==> src/rtl/floor_call_panel.sv <==
// floor_call_panel: per-floor call buttons are synchronized, debounced and
// tracked through IDLE -> PENDING -> SERVING, driving steady/blinking LED
// enables and the lowest-index pending floor for the car controller.
module floor_call_panel #(
    parameter int N_FLOORS        = 4,
    parameter int DEBOUNCE_CYCLES = 1_000_000,
    parameter int SERVE_CYCLES    = 100_000_000
) (
    input  logic                                               clk,
    input  logic                                               rst_n,
    input  logic [N_FLOORS-1:0]                                btn,
    input  logic [((N_FLOORS > 1) ? $clog2(N_FLOORS) : 1)-1:0] cur_floor,
    input  logic                                               at_floor,
    output logic [N_FLOORS-1:0]                                enable_fijo,
    output logic [N_FLOORS-1:0]                                enable_inter,
    output logic                                               next_valid,
    output logic [((N_FLOORS > 1) ? $clog2(N_FLOORS) : 1)-1:0] next_floor
);

    localparam int FW = (N_FLOORS > 1) ? $clog2(N_FLOORS) : 1;
    localparam int DW = (DEBOUNCE_CYCLES > 1) ? $clog2(DEBOUNCE_CYCLES) : 1;
    localparam int SW = (SERVE_CYCLES > 1) ? $clog2(SERVE_CYCLES) : 1;
    localparam logic [DW-1:0] DB_LAST  = DW'(DEBOUNCE_CYCLES - 1);
    localparam logic [SW-1:0] SRV_LAST = SW'(SERVE_CYCLES - 1);

    typedef enum logic [1:0] {
        ST_IDLE    = 2'd0,
        ST_PENDING = 2'd1,
        ST_SERVING = 2'd2
    } state_e;

    logic [N_FLOORS-1:0] sync1_q, sync1_d;
    logic [N_FLOORS-1:0] sync2_q, sync2_d;
    logic [N_FLOORS-1:0] db_lvl_q, db_lvl_d;
    logic [DW-1:0]       db_cnt_q  [N_FLOORS];
    logic [DW-1:0]       db_cnt_d  [N_FLOORS];
    logic [SW-1:0]       srv_cnt_q [N_FLOORS];
    logic [SW-1:0]       srv_cnt_d [N_FLOORS];
    state_e              state_q   [N_FLOORS];
    state_e              state_d   [N_FLOORS];
    logic [N_FLOORS-1:0] press;
    logic [N_FLOORS-1:0] fijo_q, fijo_d;
    logic [N_FLOORS-1:0] inter_q, inter_d;
    logic                next_valid_q, next_valid_d;
    logic [FW-1:0]       next_floor_q, next_floor_d;
    logic                found;

    // Two-flop synchronizer and per-floor debounce; a press is the cycle the
    // debounced level rises.
    always_comb begin
        sync1_d = btn;
        sync2_d = sync1_q;
        db_lvl_d = db_lvl_q;
        press = '0;
        for (int unsigned i = 0; i < N_FLOORS; i++) begin
            db_cnt_d[i] = '0;
            if (sync2_q[i] != db_lvl_q[i]) begin
                if (db_cnt_q[i] == DB_LAST) begin
                    db_lvl_d[i] = sync2_q[i];
                    press[i]    = sync2_q[i];
                end else begin
                    db_cnt_d[i] = db_cnt_q[i] + 1'b1;
                end
            end
        end
    end

    // Per-floor call FSM next state and serve timer.
    always_comb begin
        for (int unsigned i = 0; i < N_FLOORS; i++) begin
            state_d[i]   = state_q[i];
            srv_cnt_d[i] = srv_cnt_q[i];
            case (state_q[i])
                ST_IDLE: begin
                    if (press[i]) begin
                        if (at_floor && (cur_floor == FW'(i))) begin
                            state_d[i]   = ST_SERVING;
                            srv_cnt_d[i] = '0;
                        end else begin
                            state_d[i] = ST_PENDING;
                        end
                    end
                end
                ST_PENDING: begin
                    if (at_floor && (cur_floor == FW'(i))) begin
                        state_d[i]   = ST_SERVING;
                        srv_cnt_d[i] = '0;
                    end
                end
                ST_SERVING: begin
                    if (srv_cnt_q[i] == SRV_LAST) begin
                        state_d[i]   = ST_IDLE;
                        srv_cnt_d[i] = '0;
                    end else begin
                        srv_cnt_d[i] = srv_cnt_q[i] + 1'b1;
                    end
                end
                default: begin
                    state_d[i]   = ST_IDLE;
                    srv_cnt_d[i] = '0;
                end
            endcase
        end
    end

    // Output decode of the current state, registered; lowest pending floor wins.
    always_comb begin
        fijo_d       = '0;
        inter_d      = '0;
        next_floor_d = '0;
        found        = 1'b0;
        for (int unsigned i = 0; i < N_FLOORS; i++) begin
            fijo_d[i]  = (state_q[i] == ST_PENDING);
            inter_d[i] = (state_q[i] == ST_SERVING);
        end
        next_valid_d = |fijo_d;
        for (int unsigned i = 0; i < N_FLOORS; i++) begin
            if (!found && fijo_d[i]) begin
                next_floor_d = FW'(i);
                found        = 1'b1;
            end
        end
    end

    // State registers, all cleared asynchronously by reset.
    always_ff @(posedge clk or negedge rst_n) begin
        if (!rst_n) begin
            sync1_q      <= '0;
            sync2_q      <= '0;
            db_lvl_q     <= '0;
            fijo_q       <= '0;
            inter_q      <= '0;
            next_valid_q <= 1'b0;
            next_floor_q <= '0;
            for (int unsigned i = 0; i < N_FLOORS; i++) begin
                db_cnt_q[i]  <= '0;
                srv_cnt_q[i] <= '0;
                state_q[i]   <= ST_IDLE;
            end
        end else begin
            sync1_q      <= sync1_d;
            sync2_q      <= sync2_d;
            db_lvl_q     <= db_lvl_d;
            fijo_q       <= fijo_d;
            inter_q      <= inter_d;
            next_valid_q <= next_valid_d;
            next_floor_q <= next_floor_d;
            for (int unsigned i = 0; i < N_FLOORS; i++) begin
                db_cnt_q[i]  <= db_cnt_d[i];
                srv_cnt_q[i] <= srv_cnt_d[i];
                state_q[i]   <= state_d[i];
            end
        end
    end

    assign enable_fijo  = fijo_q;
    assign enable_inter = inter_q;
    assign next_valid   = next_valid_q;
    assign next_floor   = next_floor_q;

endmodule

==> config.mk <==
export PLATFORM = asap7
export DESIGN_NAME = floor_call_panel
export DESIGN_NICKNAME = d
export VERILOG_FILES = /design/src/rtl/floor_call_panel.sv
export SDC_FILE = /design/constraint.sdc
export NUM_CORES = 1
export LEC_CHECK = 0
export ABC_AREA = 0
export BUFFER_PORTS_ARGS = -buffer_cell BUFx2_ASAP7_75t_R
export CAP_MARGIN = 30
export CELL_PAD_IN_SITES_DETAIL_PLACEMENT = 1
export CELL_PAD_IN_SITES_GLOBAL_PLACEMENT = 2
export CORE_ASPECT_RATIO = 1.5
export CORE_MARGIN = 1
export CORE_UTILIZATION = 40
export CORNER = WC
export DETAILED_ROUTE_END_ITERATION = 10
export PLACE_DENSITY = 0.79
export REMOVE_ABC_BUFFERS = 1
export SLEW_MARGIN = 20
export SYNTH_ARGS = -nofsm -noshare
export SYNTH_HDL_FRONTEND = slang
export SYNTH_SLANG_ARGS = --single-unit
==> constraint.sdc <==
# times in ps, capacitances in fF
create_clock -name clk -period 540 [get_ports clk]
set_input_delay 27 -clock clk [delete_from_list [all_inputs] [get_ports clk]]
set_output_delay 27 -clock clk [all_outputs]
set_load 2 [all_outputs]
# ---- Word level (Yosys, flattened, before mapping)
# Index checks and enable logic that the tools add are counted.
dict set report totals {
  register_bits 219
  out_inout_bits 11
}
dict set report classes {
  n_addsub 8
  eq_ne 35
  n_mux 58
  n_reduce_logical 24
}
# operator count
set op_table {}
lappend op_table {{$mux 27} 12}
lappend op_table {{$pmux 27 s3} 4}
lappend op_table {{$mux 20} 8}
lappend op_table {{$add 27x1->27 const B} 4}
lappend op_table {{$eq 27x27->1 const B} 4}
lappend op_table {{$add 20x1->20 const B} 4}
lappend op_table {{$eq 20x20->1 const B} 4}
lappend op_table {{$mux 2} 18}
lappend op_table {{$pmux 2 s3} 4}
lappend op_table {{$ne 2x1->1 const B} 8}
lappend op_table {{$eq 2x2->1 const B} 6}
lappend op_table {{$mux 1} 12}
lappend op_table {{$reduce_and 3->1} 4}
lappend op_table {{$eq 2x1->1 const B} 5}
lappend op_table {{$logic_not 2->1} 5}
lappend op_table {{$ne 2x2->1 const B} 4}
lappend op_table {{$reduce_and 2->1} 4}
lappend op_table {{$logic_and 1x1->1} 7}
lappend op_table {{$ne 1x1->1} 4}
lappend op_table {{$reduce_or 4->1} 1}
lappend op_table {{$logic_not 1->1} 3}

# ---- Longest topological paths before layout
# Gate-level depths: netlist (run 1).
dict set report depth {
  ltp_word 11
  ltp_mapped 9
  mapped_depth_nobuf 6
}

# ---- Worst setup path before layout (run 1)
# Ideal clock, no wire load.
dict set report synth_path {
  path_type {flip-flop to flip-flop}
  from {register srv_cnt_q[81] (netlist name)}
  to {register srv_cnt_q[107] (netlist name)}
  arrival_ps 551.0
  required_ps 500.0
  path_slack_ps -51.0
  stages_incl_launch_ff 8
  path_buffers 1
  path_cell_list {DFFASRHQNx1 -> OR5x1 -> BUFx6f -> OR3x2 -> OR5x1 -> OR5x1 -> OR3x1 -> AOI22x1}
}
dict set report synth_between {
  elab_chain_cells 3
  word_cells_on_any_way 4
  classes_between {add/sub (1); eq/ne (1); mux (2)}
}
# element line
set synth_lines {}
lappend synth_lines {{start: declaration} 37} ;# logic [SW-1:0] srv_cnt_q [N_FLOORS];
lappend synth_lines {{start signal: indexed assignment} 150} ;# srv_cnt_q[i] <= srv_cnt_d[i];
lappend synth_lines {{$add 27x1->27 or $eq 27x27->1 (tied branches)} {95, 91}}
lappend synth_lines {{$mux 27 (*)} 91} ;# if (srv_cnt_q[i] == SRV_LAST) begin
lappend synth_lines {{$pmux 27 s3 (*)} 73} ;# case (state_q[i])
# Mark *: on every way between the ends. The rest lies on a longest branch, timed or not.
# A chain may end at the register's enable or synchronous reset.

==> results.md, run 1 <==
* Number of synthesis warnings at 1
* Synthesis-to-finish area growth at 17.2%
* DR vias/cell at 6.91
* CTS Buffer Depth at 3
* Worst hold path type: input port to register
* H-tree Lvls at 1
* Ports at 20
* Post-Layout Cell Count at 1681
* DIE WIDTH at 18.8 um
* Yosys cell types at 38
* Die area at 509 um2
* Crit Path Category: register to register
* WHS Path Cells at 4
* Dpl cells at 1632
* Xor-xnor portion of the synthesized cell area at 2.20%
* Gpl congestion at 0.546
* DRC at 0
* Die Y at 27.1 um
* Largest family of logic cells by synthesized area: simple AND/OR/NAND/NOR gates
* Nets@finish at 1499
* CP cell instances: OR5x1 > OR5x1 > OR5x1 > OR4x1 > XOR2x2 > AND2x2
* DP HPWL at 2.36 mm
* Final worst-path cycle share at 98.0%
* Clock Latency Late Sink at 119 ps
* PortBufs at 19
* Synth Flop Type: DFFASRHQNx1
* RSZ-0062 raised after global routing: true
* Grt ovf at 0
* Clock skew at 12.1 ps
* Share of cells above drive strength 1 at 23.6%
* First-pass GRT wire length at 5.51 mm
* Max-cap violations at 0
* Maximum VDD drop at 2.98 mV
* GRT Total Usage at 8.01%
* CP max FO at 3
* Asr flop ratio synth at 100%
* Clk pin slew, worst setup/hold paths at 22 ps
* Setup TNS at 0 ps
* Post-DP Area at 190 um2
* Pwr dens at 2780 nW/um2
* Num rows at 92
* Number of global-route vias before repair at 11496
* Max frequency at 1890 MHz
* Pre-antenna DRT Iters at 3
* Syn Area/Cell at 0.147 um2
* Setup crit start kind: register
* WP data arrival at 611 ps
* Drt wl/cell at 1.96 um
* Adder-cell share of the synthesized area at 0%
* CTS buffer count at 14
* Sequential area share after synthesis at 49.3%
* Power, Total at 0.000548 W
* #FFs+latches synth at 219
* Total number of vias at 11624
* WP data required at 622 ps
* Routed Antenna Nets at 0
* Largest net degree at the start of global routing at 63
* Antenna Cells at 0
* CTS tree: built
* Complex-gate fraction of the synthesized area at 17.0%
* Final Cell Area at 198 um2
* Core ar. at 414 um2
* Outcome: complete, no violations
* Final setup vio count at 0
* Mapped Cells at 1148
* Final hold vios at 0
* Initial core utilization at 40.7%
* Post-layout minimum cycle time at 529 ps
* Simple-gate area share of the yosys netlist at 26.4%
* Top cell by count, worst path: OR5x1
* Crit path largest cell delay at 92 ps
* CTS sink cnt at 219
* LEAKAGE at 2090 nW
* Crit. End Element: register
* CTS root buffer: BUFx8
* Mapped cell area at 169 um2
* Final WL at 3.29 mm
* Critical path's slowest cell: DFFASRHQNx1
* Initial DRC Count at 228
* Least-Margin Pin Slew at 191 ps
* Final slew viol count at 0
* Fin util at 47.7%
* Slew margin rel. at 40.4%
* R2R depth at 6
-- cell type report --
cell class	instances	area, um2
tap	184	5.37
inverter	111	4.86
clock inverter	2	0.175
clock buffer	21	5.28
fill	2747	217
multi-input combinational	765	76.8
timing repair buffer	160	12.4
tie	219	9.58
sequential	219	83.0
-- final timing paths --
kind | from | endpoint | slack [ps]
max | db_cnt_q[60]$_DFF_PN0_ | db_cnt_q[79]$_DFF_PN0_ | 11
min | cur_floor[1] | state_q[7]$_DFFE_PN0P_ | 8
max reg2reg | db_cnt_q[60]$_DFF_PN0_ | db_cnt_q[79]$_DFF_PN0_ | 11
min reg2reg | sync1_q[3]$_DFF_PN0_ | sync2_q[3]$_DFF_PN0_ | 69
max in group asynchronous | rst_n | db_cnt_q[45]$_DFF_PN0_ | 471
min in group asynchronous | rst_n | srv_cnt_q[6]$_DFFE_PN0P_ | 9
-- cell usage after synthesis (2+ instances only) --
| cell type | n | area share, % |
|---|---|---|
| XNOR2x2 | 5 | 0.48 |
| NAND2x1 | 73 | 3.8 |
| OAI22x1 | 4 | 0.35 |
| OR2x2 | 42 | 2.2 |
| AND3x1 | 89 | 4.6 |
| DFFASRHQNx1 | 219 | 49 |
| AOI211x1 | 8 | 0.83 |
| AOI22x1 | 2 | 0.17 |
| OA211x2 | 3 | 0.21 |
| OR5x1 | 27 | 1.9 |
| OA21x2 | 62 | 3.8 |
| AO21x1 | 81 | 4.2 |
| OR4x2 | 2 | 0.14 |
| AND2x2 | 34 | 1.8 |
| AOI21x1 | 21 | 1.5 |
| NAND3x1 | 2 | 0.19 |
| OR4x1 | 53 | 3.2 |
| XOR2x2 | 17 | 1.6 |
| AND5x1 | 11 | 0.76 |
| OR3x1 | 73 | 3.8 |
| INVx1 | 111 | 2.9 |
| NOR3x1 | 4 | 0.38 |
| NOR2x1 | 47 | 2.4 |
| AND4x1 | 18 | 1.1 |
| BUFx2 | 50 | 2.2 |
| OAI21x1 | 69 | 4.8 |
| AO32x1 | 10 | 0.69 |
-- cells by family (layout without fill, tap and decap cells) --
logic type / count (synthesis) / count (layout)
buffers and inverters: 163 / 294
AO/OA/AOI/OAI: 265 / 265
XOR/XNOR: 23 / 23
flip-flops: 219 / 219
AND/OR/NAND/NOR: 477 / 477
other: 1 / 219
-- worst max-delay path: cells and delay by family (launching register included) --
family	cells	cell delay, ps
AND/OR/NAND/NOR	5	348
XOR/XNOR	1	53
flip-flops	1	92
-- per-layer routing --
layer | vias to the layer above | part of all wire (%) | routed length (um) | GRT usage, %
M1 | 4488 | - | - | -
M2 | 6835 | 37 | 1220 | 17.0
M3 | 279 | 57 | 1890 | 19.1
M4 | 22 | 4.2 | 137 | 1.02
M5 | 0 | 1.3 | 44 | 1.25
M6 | 0 | 0 | 0 | 0
M7 | - | 0 | 0 | 0
-- through the flow --
step / setup slack (ps) / hold slack, ps
global route: -2.04 / 5.89
floorplan: -61.5 / -1.25
global placement: 17.2 / 34.1
detailed placement: 9.57 / 33.9
CTS: 3.48 / 5.92
finish: 10.9 / 8.10
-- where the power goes --
| group | switching [W] | total, W | leakage, nW | internal [W] |
|---|---|---|---|---|
| clock network | 0.000129 | 0.000289 | 115 | 0.000160 |
| registers | 0.00000135 | 0.000226 | 431 | 0.000224 |
| logic | 0.0000232 | 0.0000335 | 1540 | 0.00000876 |
-- layout by cell type (no fill, tap or decap), types with 4 or more instances in the layout --
cell and n:
DFFASRHQNx1 219, TIEHIx1 219, BUFx2 149, INVx1 111, AND3x1 89, AO21x1 81, OR3x1 73, NAND2x1 72
OAI21x1 69, OA21x2 62, OR4x1 53, NOR2x1 47, OR2x2 42, AND2x2 33, OR5x1 27, AOI21x1 21
AND4x1 18, XOR2x2 17, BUFx16f 12, AND5x1 11, AO32x1 10, AOI211x1 8, BUFx8 7, BUFx6f 6
XNOR2x2 5, NOR3x1 4, OAI22x1 4
-- repair_timing --
action / in CTS / in global routing
hold buffers: 22 / 0
endpoints found under the hold margin: 69 / 0
setup buffers: 0 / 4
endpoints found under the setup margin: 0 / 10
-- sequential cells by signal, indices dropped and copies added (netlist names) --
name and cells:
sync1_q 4, srv_cnt_q 108, next_floor 2, enable_inter 4
enable_fijo 4, db_lvl_q 4, next_valid 1, state_q 8
db_cnt_q 80, sync2_q 4
Power figures use the tool's default switching activity.
==> run 2, diff against run 1 <==
--- a/config.mk
+++ b/config.mk
@@ -15,7 +15,7 @@
 export CORE_UTILIZATION = 40
 export CORNER = WC
 export DETAILED_ROUTE_END_ITERATION = 10
-export PLACE_DENSITY = 0.79
+export PLACE_DENSITY_LB_ADDON = 0.1
 export REMOVE_ABC_BUFFERS = 1
 export SLEW_MARGIN = 20
 export SYNTH_ARGS = -nofsm -noshare
==> run 2 against run 1 <==
- final cell count is essentially flat
- via count about the same
- clock skew is 1.6 ps lower
- critical path type unchanged
- critical endpoint is now srv_cnt_q[107]$_DFFE_PN0P_
==> results.md, run 2 (same netlist as run 1, synthesis figures left out) <==
* Clock Latency Late Sink at 118 ps (about the same)
* Clock skew at 10.5 ps (-1.61 ps)
* Final slew viol count at 0 (unchanged)
* R2r setup slk at 15 ps (+4 ps)
* RSZ-0062 raised after global routing: false
* Grt ovf at 0 (unchanged)
* Clk pin slew, worst setup/hold paths at 23 ps (about the same)
* Pre-CTS WS at 3.49 ps (-6.09 ps)
* Commonest cells after routing, fill and taps aside: DFFASRHQNx1, TIEHIx1, BUFx2
* DRC at 0 (unchanged)
* Max-cap violations at 0 (unchanged)
* Post-DP Area at 190 um2 (about the same)
* Final WL at 3.36 mm (+2.3%)
* CP Buf/Inv Count at 0 (unchanged)
* CTS Buffer Depth at 3 (unchanged)
* Outcome: complete, no violations
* Final setup vio count at 0 (unchanged)
* CTS buffer count at 14 (unchanged)
* Routed Antenna Nets at 0 (unchanged)
* Wl on M2 at 1.29 mm (+5.9%)
* Worst r2r src: srv_cnt_q[85]$_DFFE_PN0P_
* Gpl congestion at 0.525 (-3.8%)
* WP data arrival at 607 ps (-4 ps)
* WHS at 4.13 ps (-3.97 ps)
* Final worst-path cycle share at 97.3% (-0.68 points)
* Maximum VDD drop at 2.89 mV (-3.0%)
* Pwr dens at 2810 nW/um2 (+1.2%)
* PortBufs at 19 (unchanged)
* Core ar. at 414 um2 (unchanged)
* M4 WL post-DR at 112 um (-18%)
* Final Cell Area at 198 um2 (unchanged)
* Ports at 20 (unchanged)
* Worst hold path type: input port to async pin
* Initial DRC Count at 244 (+7.0%)
* Crit Path Category: register to register
* PnR worst setup slack at 14.6 ps (+3.68 ps)
* Top cell by count, worst path: OR5x1
* R2R depth at 6 (unchanged)
* Max reg flops at 108 (unchanged)
* H-tree Lvls at 1 (unchanged)
* Die area at 509 um2 (unchanged)
* First-pass GRT wire length at 5.55 mm (+0.87%)
* Max frequency at 1900 MHz (+0.70%)
* GRT Total Usage at 8.10% (+0.092 points)
* LEAKAGE at 2080 nW (-0.28%)
* Drt wl/cell at 2.00 um (+2.2%)
* Register bank with the most flops: srv_cnt_q
* Setup TNS at 0 ps (unchanged)
* Synthesis-to-finish area growth at 17.2% (unchanged)
* Nets@finish at 1499 (unchanged)
* CP cell instances: OR5x1 > OR3x2 > OR5x1 > OR5x1 > OR3x1 > AOI22x1
* Crit path largest cell delay at 98 ps (+6 ps)
* DP HPWL at 2.37 mm (+0.52%)
* Share of cells above drive strength 1 at 23.6% (about the same)
* Least-Margin Pin Slew at 216 ps (+25.3 ps)
* Slew margin rel. at 32.5% (-7.9 points)
* DIE WIDTH at 18.8 um (unchanged)
* Initial core utilization at 40.7% (unchanged)
* Die Y at 27.1 um (unchanged)
* CTS sink cnt at 219 (unchanged)
* Routed wl M3 at 1.91 mm (+1.3%)
* FF-to-FF End: srv_cnt_q[107]$_DFFE_PN0P_
* Number of global-route vias before repair at 11590 (+0.82%)
* Final hold vios at 0 (unchanged)
* Antenna Cells at 0 (unchanged)
* Largest net degree at the start of global routing at 78 (+24%)
* Cell family with most CP delay: simple AND/OR/NAND/NOR gates
* CTS tree: built
* Setup crit start kind: register
* Post-layout minimum cycle time at 525 ps (-3.68 ps)
* CP max FO at 5 (+2)
* DR vias/cell at 6.91 (about the same)
* Total number of vias at 11620 (-0.034%)
* Power, Total at 0.000555 W (+1.2%)
* Pre-antenna DRT Iters at 4 (+1)
* Crit. End Element: register
* Regs by FF count: srv_cnt_q x108, db_cnt_q x80, state_q x8
* Critical path's slowest cell: OR5x1
* CTS root buffer: BUFx8
* Num rows at 92 (unchanged)
* WP data required at 622 ps (about the same)
## run 2: cell types whose count changed in the layout (fill, tap and decap cells not counted), sizes merged
cell,before,now
BUF,181,179
CKINVDC,0,1
INV,113,115
## run 2: metrics by stage
stage / util (%) / instances
after floorplan: - / 1314
after global placement: 45.8 / 1635
after detailed placement: 45.8 / 1635
after CTS: 47.6 / 1680
after global routing: 47.7 / 1682
final: 47.7 / 1682
## run 2: layout make-up
| type | count | area, um2 |
|---|---|---|
| Clock buffer | 19 | 5.06 |
| Clock inverter | 5 | 0.685 |
| Fill cell | 2662 | 217 |
| Inverter | 111 | 4.86 |
| Multi-Input combinational cell | 765 | 76.7 |
| Sequential cell | 219 | 83.0 |
| Tap cell | 184 | 5.37 |
| Tie cell | 219 | 9.58 |
| Timing Repair Buffer | 160 | 12.3 |
## run 2: worst max-delay path by stage
stage | from | to | slack [ps] | cells after the start
2_1_floorplan | srv_cnt_q[81]$_DFFE_PN0P_ | srv_cnt_q[107]$_DFFE_PN0P_ | -62 | 6
3_3_place_gp | srv_cnt_q[85]$_DFFE_PN0P_ | srv_cnt_q[107]$_DFFE_PN0P_ | 9 | 6
3_5_place_dp | srv_cnt_q[81]$_DFFE_PN0P_ | srv_cnt_q[107]$_DFFE_PN0P_ | 3 | 6
4_1_cts | srv_cnt_q[81]$_DFFE_PN0P_ | srv_cnt_q[107]$_DFFE_PN0P_ | 1 | 6
5_1_grt | srv_cnt_q[82]$_DFFE_PN0P_ | srv_cnt_q[107]$_DFFE_PN0P_ | 0.4 | 6
6_report | srv_cnt_q[85]$_DFFE_PN0P_ | srv_cnt_q[107]$_DFFE_PN0P_ | 15 | 6
## run 2: layer usage
layer / global-route usage, % / part of all wire (%) / vias to the layer above
M2: 17.5 / 38 / 6872
M6: 0 / 0 / 0
M5: 1.29 / 1.4 / 0
M4: 1.01 / 3.3 / 29
M3: 19.1 / 57 / 230
M7: 0 / 0 / -
M1: - / - / 4489
## run 2: worst min-delay path, cell delays in order
cell,delay [ps]
BUFx2,19
BUFx2,23
BUFx8,35
BUFx6f,58
## run 2: repair_timing
action,in CTS,in global routing
endpoints found under the hold margin,82,0
hold buffers,21,0
setup buffers,0,2
cloned,0,0
setup endpoints to repair,1,3
pin swaps,1,7
## run 2: where the power goes
part | internal (W) | switching [W]
registers | 0.000224 | 0.00000135
logic | 0.00000862 | 0.0000234
clock network | 0.000157 | 0.000138
total | 0.000390 | 0.000163
==> run 3, diff against run 2 <==
--- a/config.mk
+++ b/config.mk
@@ -16,7 +16,6 @@
 export CORNER = WC
 export DETAILED_ROUTE_END_ITERATION = 10
 export PLACE_DENSITY_LB_ADDON = 0.1
-export REMOVE_ABC_BUFFERS = 1
 export SLEW_MARGIN = 20
 export SYNTH_ARGS = -nofsm -noshare
 export SYNTH_HDL_FRONTEND = slang
==> run 3 against run 2 <==
- non-clock buffer count is 4 lower
- highest routed layer unchanged
- critical path depth unchanged
- largest power group unchanged
- clock power shrank 4%
- die area unchanged
- critical endpoint is now db_cnt_q[79]$_DFF_PN0_
- global-route usage shrank 0.084 points
- final cell count fell by 0.36%
==> results.md, run 3 (same netlist as run 1, synthesis figures left out) <==
* Register bank with the most flops: srv_cnt_q
* Die Y at 27.1 um (unchanged)
* M4 WL post-DR at 116 um (+3.6%)
* Slew margin rel. at 38.8% (+6.3 points)
* Total number of vias at 11572 (-0.41%)
* Clk pin slew, worst setup/hold paths at 24 ps (about the same)
* Wl on M2 at 1.25 mm (-2.6%)
* Final setup vio count at 0 (unchanged)
* Comb power frac at 6.2% (about the same)
* Final worst-path cycle share at 98.1% (+0.80 points)
* Pre-antenna DRT Iters at 3 (-1)
* GRT Total Usage at 8.02% (-0.084 points)
* Synthesis-to-finish area growth at 16.9%
* DRC at 0 (unchanged)
* RSZ-0062 raised after global routing: false
* Initial core utilization at 40.7% (unchanged)
* Largest net degree at the start of global routing at 90 (+15%)
* Fill cells at 2712 (+1.9%)
* Maximum VDD drop at 2.79 mV (-3.4%)
* Internal Pwr Total at 0.000387 W (-0.73%)
* Clock Latency Late Sink at 118 ps (about the same)
* Crit Path Category: register to register
* Core ar. at 414 um2 (unchanged)
* PortBufs at 19 (unchanged)
* First-pass GRT wire length at 5.52 mm (-0.61%)
* Hold Path Origin: cur_floor[1]
* Clock skew at 10.8 ps (+0.332 ps)
* Worst r2r src: db_cnt_q[63]$_DFF_PN0_
* Routed Antenna Nets at 0 (unchanged)
* Max-cap violations at 0 (unchanged)
* Multi-input logic area at 76.9 um2 (+0.19%)
* Final slew viol count at 0 (unchanged)
* Max frequency at 1890 MHz (-0.81%)
* CTS tree: built
* Switching Power at 0.000154 W (-5.2%)
* Post-layout minimum cycle time at 530 ps (+4.30 ps)
* Antenna Cells at 0 (unchanged)
* Crit. End Element: register
* Worst hold path type: input port to register
* Final WL at 3.29 mm (-2.1%)
* Pwr dens at 2760 nW/um2 (-1.8%)
* H-tree Lvls at 1 (unchanged)
* CTS root buffer: BUFx8
* Least-Margin Pin Slew at 196 ps (-20.2 ps)
* CTS Buffer Depth at 3 (unchanged)
* WP data required at 621 ps (about the same)
* Nets@finish at 1495 (-0.27%)
* Initial DRC Count at 209 (-14%)
* Share of cells above drive strength 1 at 23.4% (-0.24 points)
* Grt ovf at 0 (unchanged)
* WP data arrival at 610 ps (+3 ps)
* Switching part of the total power at 28.4% (-0.94 points)
* Routed wl M3 at 1.88 mm (-1.6%)
* Post-CTS Repair Setup Buffers at 0 (unchanged)
* Final hold vios at 0 (unchanged)
* Gpl congestion at 0.521 (-0.78%)
* Ports at 20 (unchanged)
* DP HPWL at 2.35 mm (-1.1%)
* CP max FO at 4 (-1)
* Commonest cells after routing, fill and taps aside: DFFASRHQNx1, TIEHIx1, BUFx2
* Clock power frac at 52.3% (-0.9 points)
* Outcome: complete, no violations
* Number of global-route vias before repair at 11742 (+1.3%)
* Drt wl/cell at 1.96 um (-1.8%)
* Die area at 509 um2 (unchanged)
* LEAKAGE at 2080 nW (-0.15%)
* CTS sink cnt at 219 (unchanged)
* Worst setup path startpoint: db_cnt_q[63]$_DFF_PN0_
* DIE WIDTH at 18.8 um (unchanged)
* Dpl cells at 1632 (-0.18%)
* Setup TNS at 0 ps (unchanged)
* Post-Layout Cell Count at 1676 (-0.36%)
* Num rows at 92 (unchanged)
* DR vias/cell at 6.90 (about the same)
* Seq. cell area at 83.0 um2 (unchanged)
* Regs by FF count: srv_cnt_q x108, db_cnt_q x80, state_q x8
* Share of power burned in registers at 41.6% (+0.9 points)
* Setup crit start kind: register
* CTS buffer count at 14 (unchanged)
* Max reg flops at 108 (unchanged)
-- run 3: final timing paths --
path	to	slack, ps	cells after the start
worst max-delay path	db_cnt_q[79]$_DFF_PN0_	10	6
worst min-delay path	state_q[7]$_DFFE_PN0P_	3	4
worst max register to register	db_cnt_q[79]$_DFF_PN0_	10	6
worst min register to register	sync2_q[3]$_DFF_PN0_	68	1
max in group asynchronous	srv_cnt_q[104]$_DFFE_PN0P_	430	5
min in group asynchronous	db_cnt_q[76]$_DFF_PN0_	21	5
-- run 3: critical path, stage by stage, from the launching register on --
cell	delay, ps
DFFASRHQNx1	103
OR5x1	84
OR5x1	77
OR5x1	82
OR4x1	65
XOR2x2	52
AND2x2	28
-- run 3: metrics by stage --
stage          hold slack [ps]  util, %  area (um2)  power [W]  setup slack [ps]
2_1_floorplan            -1.25        -         178   0.000250             -47.7
3_5_place_dp              34.0     45.8         190   0.000262              4.66
3_3_place_gp              33.8     45.8         190   0.000262              9.58
5_1_grt                   3.35     47.5         197   0.000564             0.666
6_report                  3.50     47.5         197   0.000544              10.3
4_1_cts                  0.584     47.5         197   0.000550             0.453
-- run 3: power groups by stage --
| stage | Sequential (W) | Clock (W) | Combinational (W) |
|---|---|---|---|
| floorplan | 0.000232 | 0 | 0.0000176 |
| global placement | 0.000231 | 0 | 0.0000310 |
| detailed placement | 0.000231 | 0 | 0.0000311 |
| CTS | 0.000226 | 0.000290 | 0.0000335 |
| global route | 0.000226 | 0.000302 | 0.0000363 |
| finish | 0.000226 | 0.000284 | 0.0000335 |
-- run 3: area by class of cell --
class | count | area share (%)
multi-input combinational | 765 | 39.0
tap | 184 | 2.72
sequential | 219 | 42.1
inverter | 111 | 2.46
tie | 219 | 4.86
clock buffer | 20 | 2.59
clock inverter | 2 | 0.0740
timing repair buffer | 156 | 6.13
-- run 3: layer usage --
layer	vias up	GRT usage (%)	part of all wire, %
M7	-	0	0
M6	0	0	0
M1	4478	-	-
M4	23	1.07	3.5
M2	6815	17.0	38
M3	256	19.2	57
M5	0	1.18	1.2
-- run 3: repair_timing --
action | in CTS | in global routing
hold buffers | 22 | 0
setup endpoints to repair | 0 | 15
hold endpoints to repair | 94 | 0
